File: config.mk
export PLATFORM = ihp-sg13g2
export DESIGN_NAME = entrada_digito
export DESIGN_NICKNAME = d
export VERILOG_FILES = /design/src/rtl/entrada_pkg.sv /design/src/rtl/sincronizador.sv /design/src/rtl/entrada_digito.sv
export SDC_FILE = /design/constraint.sdc
export NUM_CORES = 1
export LEC_CHECK = 0
export ABC_CLOCK_PERIOD_IN_PS = 1060
export BUFFER_PORTS_ARGS = -buffer_cell sg13g2_buf_2
export CORE_AREA = 20 20 83 86
export CTS_BUF_LIST = sg13g2_buf_8
export DETAILED_ROUTE_END_ITERATION = 10
export DIE_AREA = 0 0 103 106
export HOLD_SLACK_MARGIN = 0.05
export PLACE_DENSITY = 0.62
export SLEW_MARGIN = 20
export SYNTH_ARGS = -nofsm -noshare
export SYNTH_HDL_FRONTEND = slang
export SYNTH_SLANG_ARGS = --single-unit
export TNS_END_PERCENT = 100
File: constraint.sdc
create_clock -name clk -period 1.06 [get_ports clk]
set_clock_uncertainty 0.1 [all_clocks]
set_input_delay 0.318 -clock clk [delete_from_list [all_inputs] [get_ports clk]]
set_output_delay 0.318 -clock clk [all_outputs]
set_load 0.01 [all_outputs]
File: src/rtl/entrada_pkg.sv
// entrada_pkg: shared FSM state encoding and digit limit for the digit-entry front end
package entrada_pkg;
  typedef enum logic [1:0] {
    OCIOSO       = 2'd0,
    FILTRA_PRESS = 2'd1,
    PRESSIONADO  = 2'd2,
    FILTRA_SOLTA = 2'd3
  } estado_t;
  localparam logic [3:0] DIGITO_MAX = 4'd9;
endpackage

File: src/rtl/sincronizador.sv
// sincronizador: W-bit two-flop synchroniser (ports: clk, reset async high, d raw in, q synchronised out)
module sincronizador #(
  parameter int W = 1
) (
  input  logic         clk,
  input  logic         reset,
  input  logic [W-1:0] d,
  output logic [W-1:0] q
);
  logic [W-1:0] meta_q, sinc_q;
  always_ff @(posedge clk or posedge reset)
    if (reset) begin
      meta_q <= '0;
      sinc_q <= '0;
    end else begin
      meta_q <= d;
      sinc_q <= meta_q;
    end
  assign q = sinc_q;
endmodule

File: src/rtl/entrada_digito.sv
// entrada_digito: debounced digit entry (clk, reset async high, botao/chaves raw in; insere/numero/invalido/limpa out; optional timeout via ENTRADA_TIMEOUT_EN)
module entrada_digito
  import entrada_pkg::*;
#(
  parameter int DEBOUNCE_CICLOS = 4,
  parameter int TIMEOUT_CICLOS  = 64
) (
  input  logic       clk,
  input  logic       reset,
  input  logic       botao,
  input  logic [3:0] chaves,
  output logic       insere,
  output logic [3:0] numero,
  output logic       invalido,
  output logic       limpa
);
  localparam int CW = $clog2(DEBOUNCE_CICLOS + 1);
  logic          botao_s;
  logic [3:0]    chaves_s;
  estado_t       estado_q, estado_d;
  logic [CW-1:0] cnt_q, cnt_d;
  logic          insere_q, insere_d, invalido_q, invalido_d;
  logic [3:0]    numero_q, numero_d;
  logic          fim_cnt, digito_ok;
  sincronizador #(.W(5)) u_sinc (
    .clk   (clk),
    .reset (reset),
    .d     ({botao, chaves}),
    .q     ({botao_s, chaves_s})
  );
  assign fim_cnt   = cnt_q == CW'(DEBOUNCE_CICLOS - 1);
  assign digito_ok = chaves_s <= DIGITO_MAX;
  always_comb begin
    estado_d   = estado_q;
    cnt_d      = cnt_q;
    insere_d   = 1'b0;
    invalido_d = 1'b0;
    numero_d   = numero_q;
    case (estado_q)
      OCIOSO:
        if (botao_s) begin
          estado_d = FILTRA_PRESS;
          cnt_d    = '0;
        end
      FILTRA_PRESS:
        if (!botao_s) estado_d = OCIOSO;
        else if (fim_cnt) begin
          // chaves is captured only here, at the acceptance edge
          estado_d   = PRESSIONADO;
          insere_d   = digito_ok;
          invalido_d = !digito_ok;
          numero_d   = digito_ok ? chaves_s : numero_q;
        end else cnt_d = cnt_q + CW'(1);
      PRESSIONADO:
        if (!botao_s) begin
          estado_d = FILTRA_SOLTA;
          cnt_d    = '0;
        end
      FILTRA_SOLTA:
        if (botao_s) estado_d = PRESSIONADO;
        else if (fim_cnt) estado_d = OCIOSO;
        else cnt_d = cnt_q + CW'(1);
      default: estado_d = OCIOSO;
    endcase
  end
  always_ff @(posedge clk or posedge reset)
    if (reset) begin
      estado_q   <= OCIOSO;
      cnt_q      <= '0;
      insere_q   <= 1'b0;
      invalido_q <= 1'b0;
      numero_q   <= '0;
    end else begin
      estado_q   <= estado_d;
      cnt_q      <= cnt_d;
      insere_q   <= insere_d;
      invalido_q <= invalido_d;
      numero_q   <= numero_d;
    end
  assign insere   = insere_q;
  assign invalido = invalido_q;
  assign numero   = numero_q;
`ifdef ENTRADA_TIMEOUT_EN
  localparam int TW = $clog2(TIMEOUT_CICLOS + 1);
  logic [TW-1:0] timer_q, timer_d;
  logic          ativo_q, ativo_d, limpa_q, limpa_d, expira;
  // the timer only advances while ativo, so gating by ativo keeps an idle lock quiet
  assign expira = ativo_q && timer_q == TW'(TIMEOUT_CICLOS - 1);
  always_comb begin
    timer_d = (insere_d || expira) ? '0 : ativo_q ? timer_q + TW'(1) : timer_q;
    ativo_d = insere_d || (ativo_q && !expira);
    limpa_d = expira && !insere_d;
  end
  always_ff @(posedge clk or posedge reset)
    if (reset) begin
      timer_q <= '0;
      ativo_q <= 1'b0;
      limpa_q <= 1'b0;
    end else begin
      timer_q <= timer_d;
      ativo_q <= ativo_d;
      limpa_q <= limpa_d;
    end
  assign limpa = limpa_q;
`else
  // always false; keeps the timeout parameter referenced in the lean build
  assign limpa = TIMEOUT_CICLOS < 0;
`endif
endmodule

Word-level counts from Yosys, hierarchy flattened
Cells that the tools add are included.

storage, ports and cells
  logic and storage cells = 43
  output and inout port bits = 7
  input bits = 7
  flip-flop bits (word level) = 21

cells by class
  eq/ne operators = 10
  muxes and demuxes = 19
  add/subtract/negate cells = 1
  order comparisons = 1
  reductions and logical operators = 5

operators with widths
  kind                 count
  $mux 3               5
  $mux 2               6
  $pmux 3 s4           1
  $reduce_and 4->1     3
  $pmux 2 s4           1
  $mux 1               6
  $eq 2x2->1 const B   2
  $le 4x4->1 const B   1
  $ne 2x1->1 const B   2
  $ne 2x2->1 const B   2
  $add 3x1->3 const B  1
  $eq 3x2->1 const B   1
  $ne 3x2->1 const B   1
  $ne 3x3->1 const B   1
  $eq 2x1->1 const B   1
  $logic_not 2->1      1
  $logic_not 1->1      1

Depth between registers and ports, before layout
Gate-level depths: netlist of the first run.

  depth after elaboration = 5
  mapped depth = 3
  gate-level depth less buffers = 3

Modules after synthesis
Synthesis of the first run repeated with hierarchy kept, for this count alone.

second synthesis, totals
  cell total of the unflattened synthesis = 61
  area, all modules = 1406.0 µm²

by module, submodules not included
  module          area each (µm²)  times used  seq. area each (µm²)  cells each
  entrada_digito  908.9            1           538.9                 50
  sincronizador   497.1            1           489.9                 11

Least setup slack after synthesis of the first run
OpenSTA, ideal clock, no wires.

  kind = reg2reg
  start point = reg u_sinc.sinc_q[4], in the netlist u_sinc.q[4]
  end point = reg numero_q[0], in the netlist numero[0]
  library setup time = 0.118 ns
  data required time = 0.842 ns
  cell stages (with the launch flop) = 4
  slack = 0.175 ns
  period minus slack after synthesis = 0.885 ns
  data arrival time = 0.667 ns
  buffers on the path = 0
  cells stage by stage = dfrbpq_1 > nor2b_2 > nand4_1 > mux2_1

on the way
  cells in the longest elaborated chain, start to end = 1

RTL lines
  item                               line                  RTL
  from (decl)                        sincronizador.sv:10   logic [W-1:0] meta_q, sinc_q;
  from (signal assigned)             sincronizador.sv:17   sinc_q <= meta_q;
  $reduce_and 4->1 (no source line)  -
  to (signal assigned)               entrada_digito.sv:78  numero_q <= numero_d;
  to (decl)                          entrada_digito.sv:23  logic [3:0] numero_q, numero_d;

No other way between the ends.
A chain may end at the register's enable or synchronous reset.

Worst setup path in the final report of the first run
Ends and elaborated chain as after synthesis.

==> out/qor.csv, run 1 <==
metric;value;unit
status;finished, final reports clean;
Skew-Pair Late Insertion Delay;0.14;ns
post-synth top area cell;dfrbpq_1;
main flop type after synthesis;dfrbpq_1;
max incr delay on CP;0.23;ns
PwrDens;1320;nW/µm²
# diodes;0;
Total Routing Usage GR;2.56;%
fraction of final layout cells sized beyond drive strength 1;24.1;%
setup bufs post-CTS;0;
post_cts resized;0;
PortBufs;12;
top cells by area, synth;dfrbpq_1 73%, mux2_1 3.9%, a21oi_1 3.2%, inv_1 3.1%, a22oi_1 2.3%;
FP Rows;16;
Pleak;0.141;µW
chip width;103;µm
number of DRC markers in iteration 0;15;
Clock Path Buffers;2;
total CTS buffers;5;
Worst Tran Pin Value;0.194;ns
grt total ovfl;0;
Slew Viols, Final;0;
DR WL/cell;20.6;µm
top-count cell post-synth;dfrbpq_1;
final count of hold timing violations;0;
hpwl dp;1380;µm
min Tclk post-route;0.941;ns
vias per cell;5.41;
synth-to-layout area growth;19.0;%
multi-input combinational cell area;316;µm²
TritonCTS clock tree;built;
mean area per synthesized cell;23.4;µm²
Initial Utilization;37.2;%
worst vdd ir;4.20;mV
Unique masters post-synth;19;
Sw Share;18.6;%
switching pwr;410;µW
crit path cell chain;nor2b_2, nand4_1, mux2_1;
largest net degree at the start of global routing;9;
slowest CP cell;dfrbpq_1;
Die H;106;µm
Setup Total Neg Slack;0;ns
Max-Cap Viols;0;
internal power;1790;µW
tapcells inserted;0;
antenna-violating nets left;0;
FF+latch count, synth;21;
first-pass GRT wire length;2820;µm
Min-Delay Path Depth;0;
Max-slew headroom;92.2;%
Logic pwr share;14.0;%
max-fanout violation count;0;
fillcell total;226;
Yosys warnings;1;
CTS clk-pin slew, worst paths;0.03;ns
Placed Instances;75;
Setup CP Type;flip-flop to flip-flop;
CORE AREA;3770;µm²
Crit. End Element;flip-flop;
Seq/Total Area, Yosys;73.4;%
clock share of power;24.7;%
R2R depth;3;
CTS root buf;buf_8;
post-synth top area share;73.4;%
fin util;44.2;%
Critical Path Start Type;flip-flop;
clock sink count;21;
Cell Count, Final, Fillers Out;83;
routability cong.;0.505;
RSZ-0062 raised after global routing;no;
Post-Syn Area;1400;µm²
Syn Inst Count;60;
Tcrit/Tclk final;88.8;%
Final #Nets;89;
Syn Nets;67;
Min Hold Slack;0.0900;ns
H-tree Lvls;2;
Detailed Route WL;1710;µm
Setup violations, final;0;
Reg area;1030;µm²
Hold WC Path Type;flip-flop to flip-flop;
Crit Path Max Fanout;5;
FMAX;1060;MHz
CTS Hold Bufs;0;
Synth top cells by count;21 x dfrbpq_1, 8 x inv_1, 5 x a21oi_1;
top-level I/O count;14;
Setup WS pre-CTS;0.120;ns
arrival time worst endpoint;0.86;ns
fin worst setup slack;0.119;ns
drt drc;0;
number of global-route vias before repair;472;
Die ar.;10900;µm²
Via Count;449;
WP data required;0.98;ns
initial antenna violation count;0;
Sequential Power Share;61.2;%
drt pass-1 iters;4;
-- power groups by stage --
stage	registers (µW)	clock network, µW	logic (µW)
floorplan	1360	0	196
global placement	1350	0	307
detailed placement	1360	0	311
CTS	1350	558	313
global route	1370	584	348
finish	1350	544	309
-- placed cells by master (no fill, tap or decap), types with 3 or more instances in the layout --
cell type / instances
mux2_1: 3
a22oi_1: 3
inv_1: 11
buf_1: 3
dfrbpq_1: 21
o21ai_1: 3
buf_8: 5
a21oi_1: 5
buf_2: 13
-- per-stage QoR --
step	total power (µW)	instance area, µm²
3_5_place_dp	1670	1530
2_1_floorplan	1550	1400
4_1_cts	2220	1670
5_1_grt	2300	1670
3_3_place_gp	1660	1530
6_report	2200	1670
-- critical path, delay by kind of cell (launching register included) --
family / cells / cell delay, ns
flip-flops: 1 / 0.23
AND/OR/NAND/NOR: 2 / 0.33
multiplexers: 1 / 0.17
-- logic make-up after synthesis --
kind of cell	after synthesis	share of synthesized area (%)
flops	21	73.4
buf+inv	9	3.62
mux	3	3.88
simple gates	13	9.06
xor+xnor	2	2.07
other cells	1	0.518
compound gates	11	7.50
-- cell type report --
cell class / instances / area share [%]
Sequential cell: 21 / 61.6
Clock buffer: 5 / 7.07
Inverter: 8 / 2.61
Timing Repair Buffer: 16 / 8.37
Clock inverter: 3 / 0.978
Multi-Input combinational cell: 29 / 18.9
Tie cell: 1 / 0.435
-- sequential cells by signal (all words and copies together), names as in the netlist --
name	count
u_sinc.q	5
insere	1
estado_q	2
numero	4
u_sinc.meta_q	5
invalido	1
cnt_q	3
-- worst paths after layout --
| check | startpoint | to | slack [ns] |
|---|---|---|---|
| min in group asynchronous | reset | cnt_q[1] | 0.33 |
| worst min register to register | u_sinc.meta_q[4] | u_sinc.q[4] | 0.09 |
| max in group asynchronous | reset | u_sinc.q[1] | 0.28 |
| worst min-delay path | u_sinc.meta_q[4] | u_sinc.q[4] | 0.09 |
| worst max-delay path | u_sinc.q[4] | numero[0] | 0.12 |
| worst max register to register | u_sinc.q[4] | numero[0] | 0.12 |
-- per-layer routing --
layer | routed length, µm | track usage (%) | vias up
Metal1 | - | - | 261
Metal2 | 941 | 6.62 | 186
Metal3 | 746 | 4.02 | 2
Metal4 | 22 | 0 | 0
Metal5 | 0 | 0 | -
No activity file was read; power rests on OpenSTA's default activity.
==> inputs of run 2 (changes only) <==
RECOVER_POWER = 100   (was unset)
==> run 2 against run 1 <==
Against the previous run:
- total power down 0.84%
- sequential power about the same
- critical path type unchanged
- critical path depth unchanged
- final cell count unchanged
- design area down 0.98%
- largest power group unchanged
- register-to-register slack worse by 0.02 ns
- utilization down 0.43 points
- critical endpoint unchanged
- clock-buffer cell count unchanged
- clock power about the same
- maximum frequency down 2.2%
- via count down 1.3%
==> out/qor.csv, run 2 (synthesis results as in run 1) <==
metric;value;unit;change
status;finished, final reports clean;;unchanged
FMAX;1040;MHz;was 1060 MHz
largest net degree at the start of global routing;9;;unchanged
Slew Viols, Final;0;;unchanged
number of global-route vias before repair;472;;unchanged
crit path cell chain;nor2b_1, nand4_1, mux2_1;;was nor2b_2, nand4_1, mux2_1
chip width;103;µm;unchanged
hpwl dp;1380;µm;unchanged
Max-Cap Viols;0;;unchanged
grt total ovfl;0;;unchanged
total CTS buffers;5;;unchanged
WP data required;0.98;ns;about the same
CTS clk-pin slew, worst paths;0.03;ns;about the same
vias per cell;5.34;;was 5.41
Final Cell Area;1650;µm²;was 1670 µm²
Die ar.;10900;µm²;unchanged
Clock Path Buffers;2;;unchanged
max incr delay on CP;0.23;ns;about the same
CTS Hold Bufs;0;;unchanged
Crit. End Element;flip-flop;;unchanged
synth-to-layout area growth;17.9;%;was 19.0%
Hold WC Path Type;flip-flop to flip-flop;;unchanged
Critical Path Start Type;flip-flop;;unchanged
tapcells inserted;0;;unchanged
Die H;106;µm;unchanged
PortBufs;12;;unchanged
slowest CP cell;dfrbpq_1;;unchanged
CORE AREA;3770;µm²;unchanged
number of DRC markers in iteration 0;16;;was 15
total power;2180;µW;was 2200 µW
most common cell after layout, fill and taps aside;dfrbpq_1;;unchanged
routability cong.;0.505;;unchanged
PwrDens;1320;nW/µm²;about the same
Initial Utilization;37.2;%;unchanged
Final #Nets;89;;unchanged
DR WL/cell;20.4;µm;was 20.6 µm
CTS root buf;buf_8;;unchanged
drt pass-1 iters;4;;unchanged
most frequent cells in the layout;21 x dfrbpq_1, 11 x inv_1, 10 x buf_1, 6 x buf_2;;was 21 x dfrbpq_1, 13 x buf_2, 11 x inv_1, 5 x a21oi_1, 5 x buf_8
RSZ-0062 raised after global routing;no;;unchanged
worst vdd ir;4.20;mV;about the same
Setup violations, final;0;;unchanged
clock sink count;21;;unchanged
Worst Tran Pin Value;0.211;ns;was 0.194 ns
TritonCTS clock tree;built;;unchanged
arrival time worst endpoint;0.88;ns;was 0.86 ns
Cell Area, Placed;1530;µm²;unchanged
Crit Path Max Fanout;5;;unchanged
min Tclk post-route;0.962;ns;was 0.941 ns
Skew-Pair Late Insertion Delay;0.14;ns;about the same
fin worst setup slack;0.0978;ns;was 0.119 ns
Setup Total Neg Slack;0;ns;unchanged
drt drc;0;;unchanged
# diodes;0;;unchanged
fin util;43.8;%;was 44.2%
Reg2Reg Setup Slack;0.1;ns;was 0.12 ns
Setup WS pre-CTS;0.120;ns;unchanged
initial antenna violation count;0;;unchanged
post_cts resized;0;;unchanged
setup bufs post-CTS;0;;unchanged
Total Routing Usage GR;2.56;%;unchanged
Via Count;443;;was 449
fraction of final layout cells sized beyond drive strength 1;14.5;%;was 24.1%
Max-slew headroom;91.6;%;was 92.2%
Detailed Route WL;1700;µm;was 1710 µm
Pleak;0.141;µW;about the same
top-level I/O count;14;;unchanged
H-tree Lvls;2;;unchanged
first-pass GRT wire length;2820;µm;unchanged
Setup CP Type;flip-flop to flip-flop;;unchanged
FP Rows;16;;unchanged
Tcrit/Tclk final;90.8;%;was 88.8%
antenna-violating nets left;0;;unchanged
max-fanout violation count;0;;unchanged
final count of hold timing violations;0;;unchanged
[run 2: final cells by class]
class,instances,area (µm²)
fillers,230,2120
clock inverters,3,16.3
multi-input cells,29,312
inverters,8,43.5
flip-flops and latches,21,1030
tie cells,1,7.26
repair buffers,16,127
clock buffers,5,118
[run 2: where the power goes]
part	switching [µW]	total, µW	internal, µW
sequential	70.1	1350	1280
clock	188	543	355
combinational	148	294	146
total	406	2180	1780
[run 2: per-stage QoR]
step,hold WS [ns],std cells
after detailed placement,0.0845,75
after CTS,0.0919,83
after global placement,0.0847,75
after floorplan,0.0836,60
final,0.0902,83
after global routing,0.0962,83
[run 2: critical path: cells and delay by family (launching register included)]
| family | cells | cell delay (ns) |
|---|---|---|
| flops | 1 | 0.23 |
| mux | 1 | 0.17 |
| simple gates | 2 | 0.35 |
[run 2: metal layers]
metal   wire [µm]  vias up  part of all wire (%)  GRT usage, %
Metal1          -      261                     -             -
Metal2        937      180                    55          6.62
Metal3        737        2                    43          4.02
Metal4         21        0                   1.2             0
Metal5          0        -                     0             0
[run 2: path summary, 6_finish.rpt]
kind                                     to  cells past startpoint        startpoint
worst max-delay path              numero[0]                      3       u_sinc.q[4]
worst min-delay path            u_sinc.q[4]                      0  u_sinc.meta_q[4]
worst max register to register    numero[0]                      3       u_sinc.q[4]
worst min register to register  u_sinc.q[4]                      0  u_sinc.meta_q[4]
max in group asynchronous         numero[1]                      3             reset
min in group asynchronous          cnt_q[1]                      2             reset
==> inputs of run 3 (changes only) <==
--- a/constraint.sdc
+++ b/constraint.sdc
@@ -3,3 +3,3 @@
 set_input_delay 0.318 -clock clk [delete_from_list [all_inputs] [get_ports clk]]
 set_output_delay 0.318 -clock clk [all_outputs]
-set_load 0.01 [all_outputs]
+set_load 0.1 [all_outputs]
==> run 3 against run 2 <==
Against the previous run:
- sequential share of layout area down 0.41 points
- maximum frequency about the same
- non-clock buffer count unchanged
- clock-buffer cell count stayed put
- design area rose by 0.66%
- critical path type unchanged
- die area did not move
- sequential power barely moved
- worst hold slack unchanged
==> out/qor.csv, run 3 (synthesis results as in run 1) <==
metric;value;unit;change
total power;2420;µW;was 2180 µW
DR WL/cell;20.6;µm;was 20.4 µm
most common cell after layout, fill and taps aside;dfrbpq_1;;unchanged
Clock Path Buffers;2;;unchanged
tapcells inserted;0;;unchanged
status;finished, final reports clean;;unchanged
Min-Delay Path Depth;0;;unchanged
FMAX;1040;MHz;about the same
Metal4 wire len;21;µm;unchanged
R2R depth;3;;unchanged
Skew-Pair Late Insertion Delay;0.14;ns;about the same
clock sink count;21;;unchanged
worst vdd ir;4.25;mV;was 4.20 mV
initial antenna violation count;0;;unchanged
# diodes;0;;unchanged
Crit Path Max Fanout;5;;unchanged
Hold WC Path Type;flip-flop to flip-flop;;unchanged
chip width;103;µm;unchanged
Detailed Route WL;1710;µm;was 1700 µm
drt pass-1 iters;4;;unchanged
Via Count;450;;was 443
drt drc;0;;unchanged
Critical Path Start Type;flip-flop;;unchanged
PwrDens;1460;nW/µm²;was 1320 nW/µm²
number of global-route vias before repair;472;;unchanged
total CTS buffers;5;;unchanged
arrival time worst endpoint;0.88;ns;about the same
Die ar.;10900;µm²;unchanged
CORE AREA;3770;µm²;unchanged
Total Routing Usage GR;2.56;%;unchanged
number of DRC markers in iteration 0;19;;was 16
PortBufs;12;;unchanged
Max-Cap Viols;0;;unchanged
WP data required;0.98;ns;about the same
switching pwr;632;µW;was 406 µW
Setup violations, final;0;;unchanged
Worst Tran Pin Value;0.214;ns;was 0.211 ns
min Tclk post-route;0.962;ns;about the same
Metal3 WL;748;µm;was 737 µm
grt total ovfl;0;;unchanged
Max-slew headroom;91.5;%;was 91.6%
Setup Total Neg Slack;0;ns;unchanged
internal power;1790;µW;was 1780 µW
reg2reg start;u_sinc.q[4];;unchanged
Logic pwr share;22.0;%;was 13.5%
H-tree Lvls;2;;unchanged
Final #Nets;89;;unchanged
Setup CP Type;flip-flop to flip-flop;;unchanged
Initial Utilization;37.2;%;unchanged
fraction of final layout cells sized beyond drive strength 1;21.7;%;was 14.5%
CTS root buf;buf_8;;unchanged
Tcrit/Tclk final;90.8;%;about the same
antenna-violating nets left;0;;unchanged
Sequential Power Share;55.6;%;was 61.6%
CTS clk-pin slew, worst paths;0.03;ns;about the same
Crit. End Element;flip-flop;;unchanged
FP Rows;16;;unchanged
final count of hold timing violations;0;;unchanged
Routed Metal2 length;938;µm;was 937 µm
setup bufs post-CTS;0;;unchanged
CTS Hold Bufs;0;;unchanged
worst hold start;u_sinc.meta_q[4];;unchanged
largest net degree at the start of global routing;9;;unchanged
Die H;106;µm;unchanged
TritonCTS clock tree;built;;unchanged
fillcell total;228;;was 230
post_cts resized;0;;unchanged
RSZ-0062 raised after global routing;no;;unchanged
Min Hold Slack;0.0902;ns;unchanged
Sw Share;26.1;%;was 18.6%
Reg2Reg Setup Slack;0.1;ns;about the same
Pleak;0.140;µW;was 0.141 µW
Slew Viols, Final;0;;unchanged
most frequent cells in the layout;21 x dfrbpq_1, 12 x buf_2, 11 x inv_1, 5 x a21oi_1, 5 x buf_8;;was 21 x dfrbpq_1, 11 x inv_1, 10 x buf_1, 6 x buf_2
first-pass GRT wire length;2820;µm;unchanged
hpwl dp;1380;µm;unchanged
vias per cell;5.42;;was 5.34
reg2reg end;numero[0];;unchanged
max-fanout violation count;0;;unchanged
top-level I/O count;14;;unchanged
synth-to-layout area growth;18.6;%;was 17.9%
hold endpoint;u_sinc.q[4];;unchanged
clock share of power;22.4;%;was 24.9%
routability cong.;0.505;;unchanged
-- run 3: cell count changes in the layout (fill, tap and decap cells not counted) --
cell,change
buf_1,-6
buf_2,+6
-- run 3: worst max path at each step --
| stage | start | to | slack, ns |
|---|---|---|---|
| 2_1_floorplan | reset | cnt_q[0] | 0.09 |
| 3_5_place_dp | u_sinc.q[4] | numero[0] | 0.12 |
| 3_3_place_gp | reset | u_sinc.q[0] | 0.14 |
| 5_1_grt | u_sinc.q[4] | numero[3] | 0.03 |
| 4_1_cts | numero[1] | numero[1] | 0.09 |
| 6_report | u_sinc.q[4] | numero[0] | 0.1 |
-- run 3: metal layers --
metal	vias up	part of all wire [%]	global-route usage, %
Metal1	261	-	-
Metal2	187	55	6.62
Metal3	2	44	4.02
Metal4	0	1.2	0
Metal5	-	0	0
-- run 3: cell type report --
class                      instances  area (µm²)  share of cell area [%]
sequential                        21        1030                    61.8
multi-input combinational         29         312                    18.8
timing repair buffer              16         138                    8.29
clock buffer                       5         118                    7.09
inverter                           8        43.5                    2.62
clock inverter                     3        16.3                   0.981
tie                                1        7.26                   0.436
-- run 3: power groups by stage --
stage / registers (µW) / logic, µW / clock network, µW
final: 1350 / 534 / 543
after global placement: 1350 / 534 / 0
after detailed placement: 1360 / 537 / 0
after global routing: 1370 / 573 / 584
after CTS: 1350 / 539 / 558
after floorplan: 1570 / 203 / 0
-- run 3: worst max-delay path, stage by stage, from the launching register on --
cell      delay (ns)
dfrbpq_1        0.23
nor2b_1         0.15
nand4_1         0.20
mux2_1          0.17
-- run 3: stage by stage --
stage / setup slack [ns] / instance area, µm² / instances / utilization [%]
2_1_floorplan: 0.0860 / 1400 / 60 / -
3_3_place_gp: 0.139 / 1530 / 75 / 40.7
3_5_place_dp: 0.120 / 1530 / 75 / 40.7
4_1_cts: 0.0941 / 1670 / 83 / 44.2
5_1_grt: 0.0262 / 1660 / 83 / 44.1
6_report: 0.0978 / 1660 / 83 / 44.1
